==> config.mk <==
export PLATFORM = ihp-sg13g2
export DESIGN_NAME = rr_arbiter_16
export DESIGN_NICKNAME = d
export VERILOG_FILES = /design/src/rtl/rr_arbiter_16.sv
export SDC_FILE = /design/constraint.sdc
export NUM_CORES = 1
export LEC_CHECK = 0
export CORE_ASPECT_RATIO = 1.2
export CORE_MARGIN = 24
export CORE_UTILIZATION = 40
export CTS_CLUSTER_SIZE = 4
export DETAILED_ROUTE_END_ITERATION = 7
export DONT_BUFFER_PORTS = 1
export RECOVER_POWER = 25
export SKIP_LAST_GASP = 1
export SLEW_MARGIN = 20
export SYNTH_ARGS = -nofsm -noshare
export SYNTH_HDL_FRONTEND = slang
export SYNTH_SLANG_ARGS = --single-unit
==> constraint.sdc <==
create_clock -name clk -period 2.84 [get_ports clk]
set_input_delay 0.284 -clock clk [delete_from_list [all_inputs] [get_ports clk]]
set_output_delay 0.284 -clock clk [all_outputs]
set_load 0.05 [all_outputs]
==> src/rtl/rr_arbiter_16.sv <==
// ---------------------------------------------------------------------------
// rr_arbiter_16 -- 16-way round-robin arbiter with a per-winner hold limit.
//
// A request vector is arbitrated in IDLE: the first set bit found scanning
// from the priority pointer upward (wrapping at 15) wins. The winner holds
// the grant in GRANT until it drops its request or has held for MAX_HOLD
// cycles. A timeout-driven release pulses `timeout` for one cycle. Every
// release passes through IDLE, which leaves one dead cycle between grants.
//
// Parameters
//   MAX_HOLD   maximum consecutive grant cycles per winner; 0 = unlimited
//
// Ports
//   clk        rising-edge clock
//   rst_n      asynchronous active-low reset
//   req        request vector; bit i belongs to requester i
//   gnt        registered one-hot grant, all-zero when no grant is held
//   gnt_id     binary index of the granted requester (0 when idle)
//   gnt_valid  high while a grant is held
//   timeout    one-cycle pulse following a forced release
// ---------------------------------------------------------------------------
module rr_arbiter_16 #(
   parameter int MAX_HOLD = 8
) (
   input  logic        clk,
   input  logic        rst_n,
   input  logic [15:0] req,
   output logic [15:0] gnt,
   output logic [3:0]  gnt_id,
   output logic        gnt_valid,
   output logic        timeout
);

   // The counter must be able to hold the value MAX_HOLD itself.
   localparam int HOLD_W = (MAX_HOLD < 2) ? 1 : $clog2(MAX_HOLD + 1);
   localparam logic [HOLD_W-1:0] HOLD_LIMIT = HOLD_W'(MAX_HOLD);
   localparam bit HOLD_LIMITED = (MAX_HOLD != 0);

   typedef enum logic {
      IDLE  = 1'b0,
      GRANT = 1'b1
   } state_t;

   state_t            state;
   logic [3:0]        ptr;
   logic [HOLD_W-1:0] hold_cnt;

   logic              win_found;
   logic [3:0]        win_id;
   logic              release_now;
   logic              hold_expired;

   // Rotating priority search. The index sum is 4 bits wide, so it wraps
   // from 15 back to 0 on its own and the scan covers ptr..15, 0..ptr-1.
   always_comb begin
      // NOTE: every output of this block gets a default first so that no
      // path through the loop leaves it unassigned and infers a latch.
      win_found = 1'b0;
      win_id    = 4'd0;
      for (int i = 0; i < 16; i++) begin
         if (!win_found && req[ptr + 4'(i)]) begin
            win_found = 1'b1;
            win_id    = ptr + 4'(i);
         end
      end
   end

   // Release when the holder lets go, or when a bounded hold reaches its limit.
   assign hold_expired = HOLD_LIMITED && (hold_cnt == HOLD_LIMIT);
   assign release_now  = !req[gnt_id] || hold_expired;

   // NOTE: all state and registered outputs use non-blocking assignments so
   // every register samples pre-edge values regardless of statement order.
   always_ff @(posedge clk or negedge rst_n) begin
      if (!rst_n) begin
         state     <= IDLE;
         ptr       <= 4'd0;
         hold_cnt  <= '0;
         gnt       <= 16'd0;
         gnt_id    <= 4'd0;
         gnt_valid <= 1'b0;
         timeout   <= 1'b0;
      end else begin
         // timeout is a pulse: it only survives the cycle after a forced release.
         timeout <= 1'b0;
         case (state)
            IDLE: begin
               if (win_found) begin
                  state     <= GRANT;
                  gnt_id    <= win_id;
                  gnt       <= 16'd1 << win_id;
                  gnt_valid <= 1'b1;
                  hold_cnt  <= HOLD_W'(1);
                  ptr       <= win_id + 4'd1;   // winner 15 wraps to 0
               end
            end
            GRANT: begin
               if (release_now) begin
                  state     <= IDLE;
                  gnt       <= 16'd0;
                  gnt_id    <= 4'd0;
                  gnt_valid <= 1'b0;
                  hold_cnt  <= '0;
                  // Still requesting at release means the limit forced it out.
                  timeout   <= req[gnt_id];
               end else begin
                  hold_cnt <= hold_cnt + 1'b1;
               end
            end
            default: begin
               state <= IDLE;
            end
         endcase
      end
   end

endmodule

Word-level counts from Yosys, hierarchy flattened
Cells that the tools add are included.
{ "totals": {"regBits": 31, "in_bits": 18, "word_cells": 163, "out_inout_bits": 22} }
{ "op_classes": {"n_addsub": 17, "n_bitwise": 1, "n_lt_le_gt_ge": 17, "muxes": 83, "n_reduce_logical": 34, "shift": 1, "n_eq_ne": 3} }
{ "ops": {"columns": ["op", "count"], "rows": [
  ["$lt 4x5->1 const B", 17],
  ["$mux 4", 20],
  ["$bmux 1 s4", 17],
  ["$mux 1", 39],
  ["$add 4x4->4 const B", 8],
  ["$mux 16", 2],
  ["$pmux 16 s2", 1],
  ["$add 4x3->4 const B", 4],
  ["$logic_not 1->1", 16],
  ["$pmux 4 s2", 2],
  ["$shl 1x4->16 const A", 1],
  ["$logic_and 1x1->1", 15],
  ["$add 4x1->4 const B", 3],
  ["$add 4x2->4 const B", 2],
  ["$eq 4x4->1 const B", 1],
  ["$pmux 1 s2", 2],
  ["$reduce_and 2->1", 2],
  ["$ne 2x1->1 const B", 1],
  ["$ne 2x2->1 const B", 1],
  ["$logic_or 1x1->1", 1],
  ["$not 1->1", 1]
]} }

Longest topological paths before layout
Gate-level depths: netlist of the first run.
{ "logic_depth": {"word_depth": 51, "mapped_depth": 17, "depth_no_buf": 11} }

Least setup slack after synthesis of the first run
OpenSTA, ideal clock, no wires.
{ "synth_path": {"path_kind": "input-to-reg", "from": "input req[15]", "to": "register ptr[3]", "stages": 14, "setup_ns": 0.120, "path_slack_ns": 0.574, "arrival_time_ns": 2.145, "t_required_ns": 2.720, "path_buffers": 4, "cell_sequence": "buf_1 -> mux4_1 -> mux4_1 -> nor3_1 -> nand2b_1 -> buf_2 -> nor4_1 -> o21ai_1 -> and4_1 -> buf_1 -> or3_1 -> buf_1 -> mux2_1 -> nand3_1"} }
{ "synth_between": {"elab_chain_len": 49, "elab_cells_between_ends": 96, "cone_classes": "1 x add/sub; 64 x mux; 31 x reduce/logical"} }
{ "synth_lines": {"columns": ["item", "line", "rtl"], "rows": [
  ["from (decl)", "27", "input logic [15:0] req,"],
  ["$bmux 1 s4", "61", "if (!win_found && req[ptr + 4'(i)]) begin"],
  ["$mux 1 (not written as such)", "61", null],
  ["$mux 1", "61", null],
  ["$logic_not 1->1", "61", null],
  ["$logic_and 1x1->1", "61", null],
  ["$mux 1", "61", null],
  ["$logic_not 1->1", "61", null],
  ["$logic_and 1x1->1", "61", null],
  ["[33 not listed]", null, null],
  ["$mux 1", "61", null],
  ["$logic_not 1->1", "61", null],
  ["$logic_and 1x1->1", "61", null],
  ["$mux 1", "61", null],
  ["$logic_not 1->1", "61", null],
  ["$logic_and 1x1->1", "61", null],
  ["$mux 4 / $mux 1 (equally long branches)", "61", null],
  ["$add 4x1->4 / $reduce_and 2->1 (equally long branches)", null, null],
  ["to (signal assigned)", "94", "ptr <= win_id + 4'd1;"],
  ["to (decl)", "45", "logic [3:0] ptr;"]
]} }
Several ways; a longest one is shown, not always the timed one. The select of a mux whose other input is x is not followed.
A chain may end at the register's enable or synchronous reset.

Worst setup path in the final report of the first run
{ "layout_path": {"from": "register ptr[1]", "to": "register gnt[7]"} }
{ "layout_between": {"elab_chain_len": 51, "elab_cells_between_ends": 114, "cone_classes": "15 x add/sub; 1 x eq/ne; 1 x shift; 66 x mux; 31 x reduce/logical"} }
{ "layout_lines": {"columns": ["item", "line", "rtl"], "rows": [
  ["parallel branches: the longest is 51 deep, another holds $add 4x1->4", null, null],
  ["to (signal assigned)", "91", "gnt <= 16'd1 << win_id;"],
  ["to (decl)", "28", "output logic [15:0] gnt,"]
]} }
Several ways; the timed one is not identified. The select of a mux whose other input is x is not followed.

==> flow_summary.toml, run 1 <==
[worst_setup_path]
ff2ff_setup_slack_ns = 0.15
crit_path_end_kind = "flop"
cp.arrival_ns = 2.72
worst-setup-path-type = "reg -> reg"
required_ns = 2.87
cp_max_fo = 8
critPathLaunchType = "flop"

[drt]
via_per_inst = 7.77
drt_wl_total_um = 17800
drc_errors = 0
wl_per_cell_um = 33.4
drtIter0Drc = 550
ant_nets = 0
vias = 4148
dr.pass1.iters = 4

[status]
outcome = "completed"

[floorplanning]
rows = 37
core_um2 = 16900
die_w_um = 169
dieHeight_um = 194
initial_utilization_pct = 41.8
taps = 0
io_pins = 40
fp.dieArea_um2 = 32800

[clock_tree]
cts_hold_buf = 0
cts_max_level = 3
path_clk_slew_ns = 0.03
clock_latency_ns = 0.17
numCtsBuffers = 9
clock-sinks = 31
root_buffer = "buf_8"
cts_tree = "built"
clk_path_buf_depth = 2

[hold_path]
hold_path.class = "in -> async"

[global_route]
grt_max_degree = 32
grt_first_pass_wirelength_um = 27200
grt.overflow.total = 0
grt_usage_pct = 7.32
antenna_found_initial = 0
grt_pass1_vias = 3883

[sta]
finalHoldViolCount = 0
finalSetupTns_ns = 0
grt_setup_unrepaired = "false"
period_minus_slack_ns = 2.69
worst_clock_skew_ns = 0.00231
slew_viol_final = 0
fin_ws_ns = 0.155
clock.fmax_ghz = 0.372
setup_viol = 0
worstMarginPinSlew_ns = 0.438
drv_fanout = 0
period_share_pct = 94.5
timing.slew.headroom_pct = 82.5

[synthesis]
syn_inst = 512
synth.yosys.seq_area_share_pct = 21.5
synth_cell_types = 37
yosysWarnings = 1
ys_ff_latch = 31
syn_area_per_cell_um2 = 13.8
synth_nets = 530
synth_area_um2 = 7070

[job]
drv_cap = 0

[placement]
dpl_worst_slack_ns = 0.122
dp_hpwl_um = 14800
gp_congestion = 0.573
place_area_um2 = 7020
portBuffers = 0

[layout]
drive_above_1_share_pct = 5.81
n_fill_cell = 1059
nets = 553
fin_area_um2 = 7280
n_antenna_cell = 0
area_growth_pct = 2.98
## layout by cell type, fill, tap and decap left out, drive strengths merged, types with 2 or more instances in the layout
master,netlist,final
nor2b,13,13
a21o,18,18
nor4,5,5
a221oi,17,17
a21oi,24,24
o21ai,52,52
a22oi,15,15
nand3b,4,4
xnor2,7,7
or3,7,7
nand2b,15,15
buf,53,74
mux2,21,21
dfrbpq,31,31
or4,2,2
nor2,32,32
and4,3,3
and3,6,6
nor3,18,18
inv,19,20
or2,8,8
nand4,8,8
nand3,44,44
mux4,27,27
nand2,49,49
and2,13,13
## flip-flops by register name, indices dropped and copies added (netlist names)
name	count
ptr	4
state	1
gnt_id	4
gnt_valid	1
gnt	16
timeout	1
hold_cnt	4
## cell usage after synthesis, drive strengths merged
library cell,instances,area [µm²]
buf,53,523
o21ai,52,472
nand2,49,359
nand3,44,399
nor2,32,236
dfrbpq,31,1520
mux4,27,1030
a21oi,24,223
mux2,21,381
inv,19,105
a21o,18,229
nor3,18,178
a221oi,17,247
a22oi,15,163
nand2b,15,136
and2,13,118
nor2b,13,118
nand4,8,87.1
or2,8,72.6
or3,7,88.9
xnor2,7,102
and3,6,76.2
nor4,5,76.2
nand3b,4,50.8
and4,3,43.5
or4,2,29.0
xor2,1,14.5
## final timing paths
path | startpoint | endpoint | cells past startpoint
worst min register to register | hold_cnt[1]$_DFFE_PN0P_ | hold_cnt[1]$_DFFE_PN0P_ | 1
worst min-delay path | rst_n | gnt[15]$_DFFE_PN0P_ | 0
max in group asynchronous | rst_n | timeout$_DFF_PN0_ | 0
min in group clk | hold_cnt[1]$_DFFE_PN0P_ | hold_cnt[1]$_DFFE_PN0P_ | 1
worst max register to register | ptr[1]$_DFFE_PN0P_ | gnt[7]$_DFFE_PN0P_ | 14
worst max-delay path | ptr[1]$_DFFE_PN0P_ | gnt[7]$_DFFE_PN0P_ | 14
## cell families (layout without fill, tap and decap cells)
family                    after synthesis  after routing  share of synthesized area (%)
muxes                                  48             48                           19.9
and+or+nand+nor                       227            227                           29.2
buffers and inverters                  72             94                           8.87
xor gates and xnor gates                8              8                           1.64
AOI/OAI and AO/OA                     126            126                           18.8
DFF                                    31             31                           21.5
## final cells by class
type | count | area, µm² | area share, %
clock buffers | 9 | 212 | 2.91
clock inverters | 1 | 5.44 | 0.0747
inverters | 19 | 105 | 1.44
multi-input cells | 409 | 4940 | 67.8
flip-flops and latches | 31 | 1520 | 20.8
repair buffers | 65 | 503 | 6.90
## stage by stage
step                instances  hold WS, ns  utilization (%)
floorplan                 512        0.271                -
global placement          520        0.290             41.5
detailed placement        520        0.295             41.5
CTS                       530        0.222             42.8
global route              534        0.215             43.1
finish                    534        0.219             43.1
## critical path: stages (launching register included)
cell and delay, ns:
dfrbpq_1 0.26, buf_2 0.15, buf_2 0.13, mux2_1 0.21
mux4_1 0.24, or2_1 0.15, and2_1 0.11, or4_1 0.29
nor4_2 0.21, nand3_1 0.18, nor2_2 0.15, a21o_2 0.16
buf_1 0.17, nand2_1 0.09, o21ai_1 0.05
## layer usage
layer	routed length, µm	vias to the layer above	part of all wire, %	global-route usage [%]
Metal1	-	1967	-	-
Metal2	8460	1938	47	19.0
Metal3	7610	241	43	10.6
Metal4	1770	2	9.9	0.765
Metal5	8	-	0.045	0
## what timing repair did
action,in CTS,in global routing
resized for setup,0,3
endpoints found under the setup margin,0,18
setup buffers,0,4
Power of run 1 is left out: the tool's default activity adds up to more than one toggle a clock period on the data nets, which glitch-free logic cannot reach.
==> run 2, diff against run 1 <==
==> constraint.sdc (replaced) <==
create_clock -name clk -period 2.84 [get_ports clk]
set_input_delay 0.852 -clock clk [delete_from_list [all_inputs] [get_ports clk]]
set_output_delay 0.852 -clock clk [all_outputs]
set_load 0.05 [all_outputs]
==> run 2 against run 1 <==
Via count rose by 3.4%. Non-clock buffer count rose by 45. Utilization rose by 2.3 points. Die area unchanged. Critical path type is now in -> reg. Highest routed layer unchanged.
==> flow_summary.toml, run 2 (synthesis results as in run 1) <==
[sta]
finalHoldViolCount = 0
period_share_pct = 95.8
fin_ws_ns = 0.118
drv_fanout = 0
setup_viol = 0
clock.fmax_ghz = 0.367
period_minus_slack_ns = 2.72
finalSetupTns_ns = 0
slew_viol_final = 0
worst_clock_skew_ns = 0.00267
timing.slew.headroom_pct = 81.3
grt_setup_unrepaired = "true"
worstMarginPinSlew_ns = 0.470

[layout]
final_common_cell = "buf_1"
top_register = "gnt"
largest_register_ffs = 16
mostFrequentLayoutCells = "buf_1, o21ai_1, nand2_1"
nets = 598
n_antenna_cell = 0
drive_above_1_share_pct = 6.39
fin_area_um2 = 7680
area_growth_pct = 8.54
final_core_util_pct = 45.4

[clock_tree]
cts_tree = "built"
clk_path_buf_depth = 2
path_clk_slew_ns = 0.03
root_buffer = "buf_8"
clock-sinks = 31
numCtsBuffers = 9
clock_latency_ns = 0.16
cts_max_level = 3

[global_route]
grt_usage_pct = 7.26
grt_max_degree = 32
grt_pass1_vias = 4006
grt_first_pass_wirelength_um = 27400
grt.overflow.total = 0
antenna_found_initial = 0

[placement]
gp_congestion = 0.529
dpl_worst_slack_ns = -0.105
place_area_um2 = 7320
dp_hpwl_um = 14600
portBuffers = 0

[worst_setup_path]
critPathSlowestCell = "mux4_1"
crit_path_end_kind = "flop"
path_buf_inv = 3
ff2ff_setup_slack_ns = 0.22
critPathLaunchType = "primary input"
crit_family = "simple AND/OR/NAND/NOR gates"
worstPathCellList = "mux4_1 -> buf_2 -> inv_1 -> mux4_1 -> nor2b_2 -> nand4_1 -> a21oi_1 -> a221oi_1 -> or3_1 -> a221oi_1 -> buf_2 -> xor2_1 -> o21ai_1"
cp_num_cells = 13
cp_max_fo = 5
r2r_start = "ptr[0]$_DFFE_PN0P_"
cp.arrival_ns = 2.76
worst-setup-path-type = "in -> reg"
r2r_cells = 17
required_ns = 2.88
slowest_delay_ns = 0.26
crit_start = "req[8]"

[drt]
dr.pass1.iters = 6
drtIter0Drc = 338
ant_nets = 0
drt_wl_total_um = 17900
wl_per_cell_um = 30.8
drc_errors = 0
vias = 4289
via_per_inst = 7.41

[job]
drv_cap = 0

[floorplanning]
initial_utilization_pct = 41.8
rows = 37
taps = 0
die_w_um = 169
io_pins = 40
fp.dieArea_um2 = 32800
dieHeight_um = 194
core_um2 = 16900

[hold_path]
hold_path_depth = 1
hp-start = "hold_cnt[1]$_DFFE_PN0P_"
hold_path.class = "reg -> reg"

[status]
outcome = "completed"
==> run 2: changes by cell type in the layout (fill, tap and decap cells not counted), moves of 2 or more <==
cell,previous run,this run
buf_1,54,93
nand2b_1,13,15
nand2b_2,2,0
buf_8,9,11
buf_4,2,7
==> run 2: cell type report <==
cell class	count	area [µm²]
Clock buffer	9	212
Clock inverter	1	5.44
Fill cell	1073	9240
Inverter	19	107
Multi-Input combinational cell	409	4940
Sequential cell	31	1520
Timing Repair Buffer	110	896
==> run 2: final timing paths <==
path / to
max: ptr[2]$_DFFE_PN0P_
min: hold_cnt[1]$_DFFE_PN0P_
max reg2reg: gnt[2]$_DFFE_PN0P_
min reg2reg: hold_cnt[1]$_DFFE_PN0P_
max in group asynchronous: gnt_id[2]$_DFFE_PN0P_
min in group asynchronous: gnt[4]$_DFFE_PN0P_
==> run 2: repair_timing <==
action | CTS | global route
gates resized for setup | 0 | 4
setup endpoints to repair | 0 | 20
hold buffers | 0 | 0
setup buffers | 0 | 13
==> run 2: layer usage <==
metal   up-vias  routed length (µm)  track usage, %
Metal1     2066                   -               -
Metal3      210                7350            10.5
Metal5        -                   2               0
Metal4        2                1400           0.195
Metal2     2011                9090            19.5
==> run 2: per-stage QoR <==
step	instances	hold slack, ns
after global placement	556	0.293
after CTS	566	0.301
after global routing	579	0.332
after detailed placement	556	0.297
after floorplan	512	0.271
final	579	0.303
Power of run 2 is left out for the same reason.
==> run 3, diff against run 2 <==
- CORE_MARGIN: 24 -> 20
- CORE_UTILIZATION: 40 -> 35
==> run 3 against run 2 <==
Cell count is 1.4% higher. Final area is 0.59% higher. First-iteration DRC count fell by 12%. Global-route usage about the same. Critical path type unchanged. Critical endpoint is now ptr[3]$_DFFE_PN0P_. Largest cell class unchanged.
==> flow_summary.toml, run 3 (synthesis results as in run 1) <==
[placement]
portBuffers = 0
dp_cells = 569
dp_hpwl_um = 15100
place_area_um2 = 7420
gp_congestion = 0.509

[hold_path]
hold_path.class = "reg -> reg"

[layout]
drive_above_1_share_pct = 6.64
largest_register_ffs = 16
multi_input_area_um2 = 4950
final_core_util_pct = 39.4
n_fill_cell = 1288
final_common_cell = "buf_1"
fin_area_um2 = 7720
regArea_um2 = 1520
mostFrequentLayoutCells = "buf_1, o21ai_1, nand2_1"
instances_no_fill = 587
n_antenna_cell = 0
top_register = "gnt"
area_growth_pct = 9.18
nets = 606

[drt]
metal4_length_um = 1280
via_per_inst = 7.32
wl_per_cell_um = 30.6
vias = 4299
dr.pass1.iters = 5
drc_errors = 0
drt_wl_total_um = 18000
wl_metal2_um = 9400
ant_nets = 0
route.metal3.wl_um = 7290
drtIter0Drc = 296

[worst_setup_path]
cp_max_fo = 7
required_ns = 2.88
worst-setup-path-type = "in -> reg"
cp.arrival_ns = 2.79
crit_path_end_kind = "flop"
critPathLaunchType = "primary input"

[floorplanning]
initial_utilization_pct = 36.1
taps = 0
die_w_um = 170
core_um2 = 19600
io_pins = 40
rows = 40
dieHeight_um = 196
fp.dieArea_um2 = 33200

[clock_tree]
root_buffer = "buf_8"
numCtsBuffers = 9
clock_latency_ns = 0.16
clock-sinks = 31
cts_tree = "built"
clk_path_buf_depth = 2
cts_hold_buf = 0
cts_max_level = 3
path_clk_slew_ns = 0.02

[sta]
grt_setup_unrepaired = "true"
slew_viol_final = 0
hold_ws_ns = 0.303
period_minus_slack_ns = 2.75
clock.fmax_ghz = 0.363
period_share_pct = 97.0
timing.slew.headroom_pct = 81.2
drv_fanout = 0
finalHoldViolCount = 0
setup_viol = 0
worst_clock_skew_ns = 0.00223
worstMarginPinSlew_ns = 0.472

[global_route]
grt_pass1_vias = 4096
grt_first_pass_wirelength_um = 27800
antenna_found_initial = 0
grt_usage_pct = 7.21
grt_max_degree = 32
grt.overflow.total = 0

[job]
drv_cap = 0

[status]
outcome = "completed"
run 3: changes by cell type in the layout (fill, tap and decap cells not counted), sizes merged:
cell	change
buf	+8
run 3: worst max-delay path: stages:
cell,delay [ns]
mux4_1,0.26
buf_1,0.13
o21ai_1,0.07
and4_1,0.20
a21o_2,0.10
nand2_2,0.11
buf_1,0.11
nor3_2,0.15
a221oi_1,0.12
or3_1,0.18
a221oi_1,0.17
buf_2,0.13
mux2_1,0.16
nand3_1,0.04
run 3: final cells by class:
class | instances | area share [%]
flip-flops and latches | 31 | 19.7
clock inverters | 1 | 0.0705
multi-input cells | 409 | 64.1
clock buffers | 9 | 2.75
inverters | 19 | 1.36
repair buffers | 118 | 12.1
run 3: metal layers:
layer   vias to the layer above  track usage, %  share of wire, %
Metal1                     2080               -                 -
Metal2                     2027            19.1                52
Metal3                      190            10.1                41
Metal4                        2           0.637               7.1
Metal5                        -               0            0.0056
run 3: through the flow:
| step | TNS, ns | worst slack (ns) |
|---|---|---|
| 6_report | 0 | 0.0856 |
| 2_1_floorplan | 0 | 0.00644 |
| 3_5_place_dp | -0.620 | -0.0877 |
| 4_1_cts | 0 | 0.0900 |
| 5_1_grt | -0.0398 | -0.0200 |
| 3_3_place_gp | -0.0910 | -0.0345 |
run 3: final timing paths:
check	from	endpoint	slack [ns]	depth (start not counted)
min in group asynchronous	rst_n	gnt[0]$_DFFE_PN0P_	0.79	0
worst max-delay path	req[12]	ptr[3]$_DFFE_PN0P_	0.09	14
max in group asynchronous	rst_n	hold_cnt[2]$_DFFE_PN0P_	2.03	0
worst max register to register	ptr[1]$_DFFE_PN0P_	ptr[3]$_DFFE_PN0P_	0.16	15
worst min register to register	hold_cnt[1]$_DFFE_PN0P_	hold_cnt[1]$_DFFE_PN0P_	0.30	1
worst min-delay path	hold_cnt[1]$_DFFE_PN0P_	hold_cnt[1]$_DFFE_PN0P_	0.30	1
run 3: timing repair:
| item | in CTS | in global routing |
|---|---|---|
| setup buffers | 0 | 8 |
| setup endpoints to repair | 0 | 23 |
| gates resized for setup | 0 | 7 |
Power of run 3 is left out for the same reason.
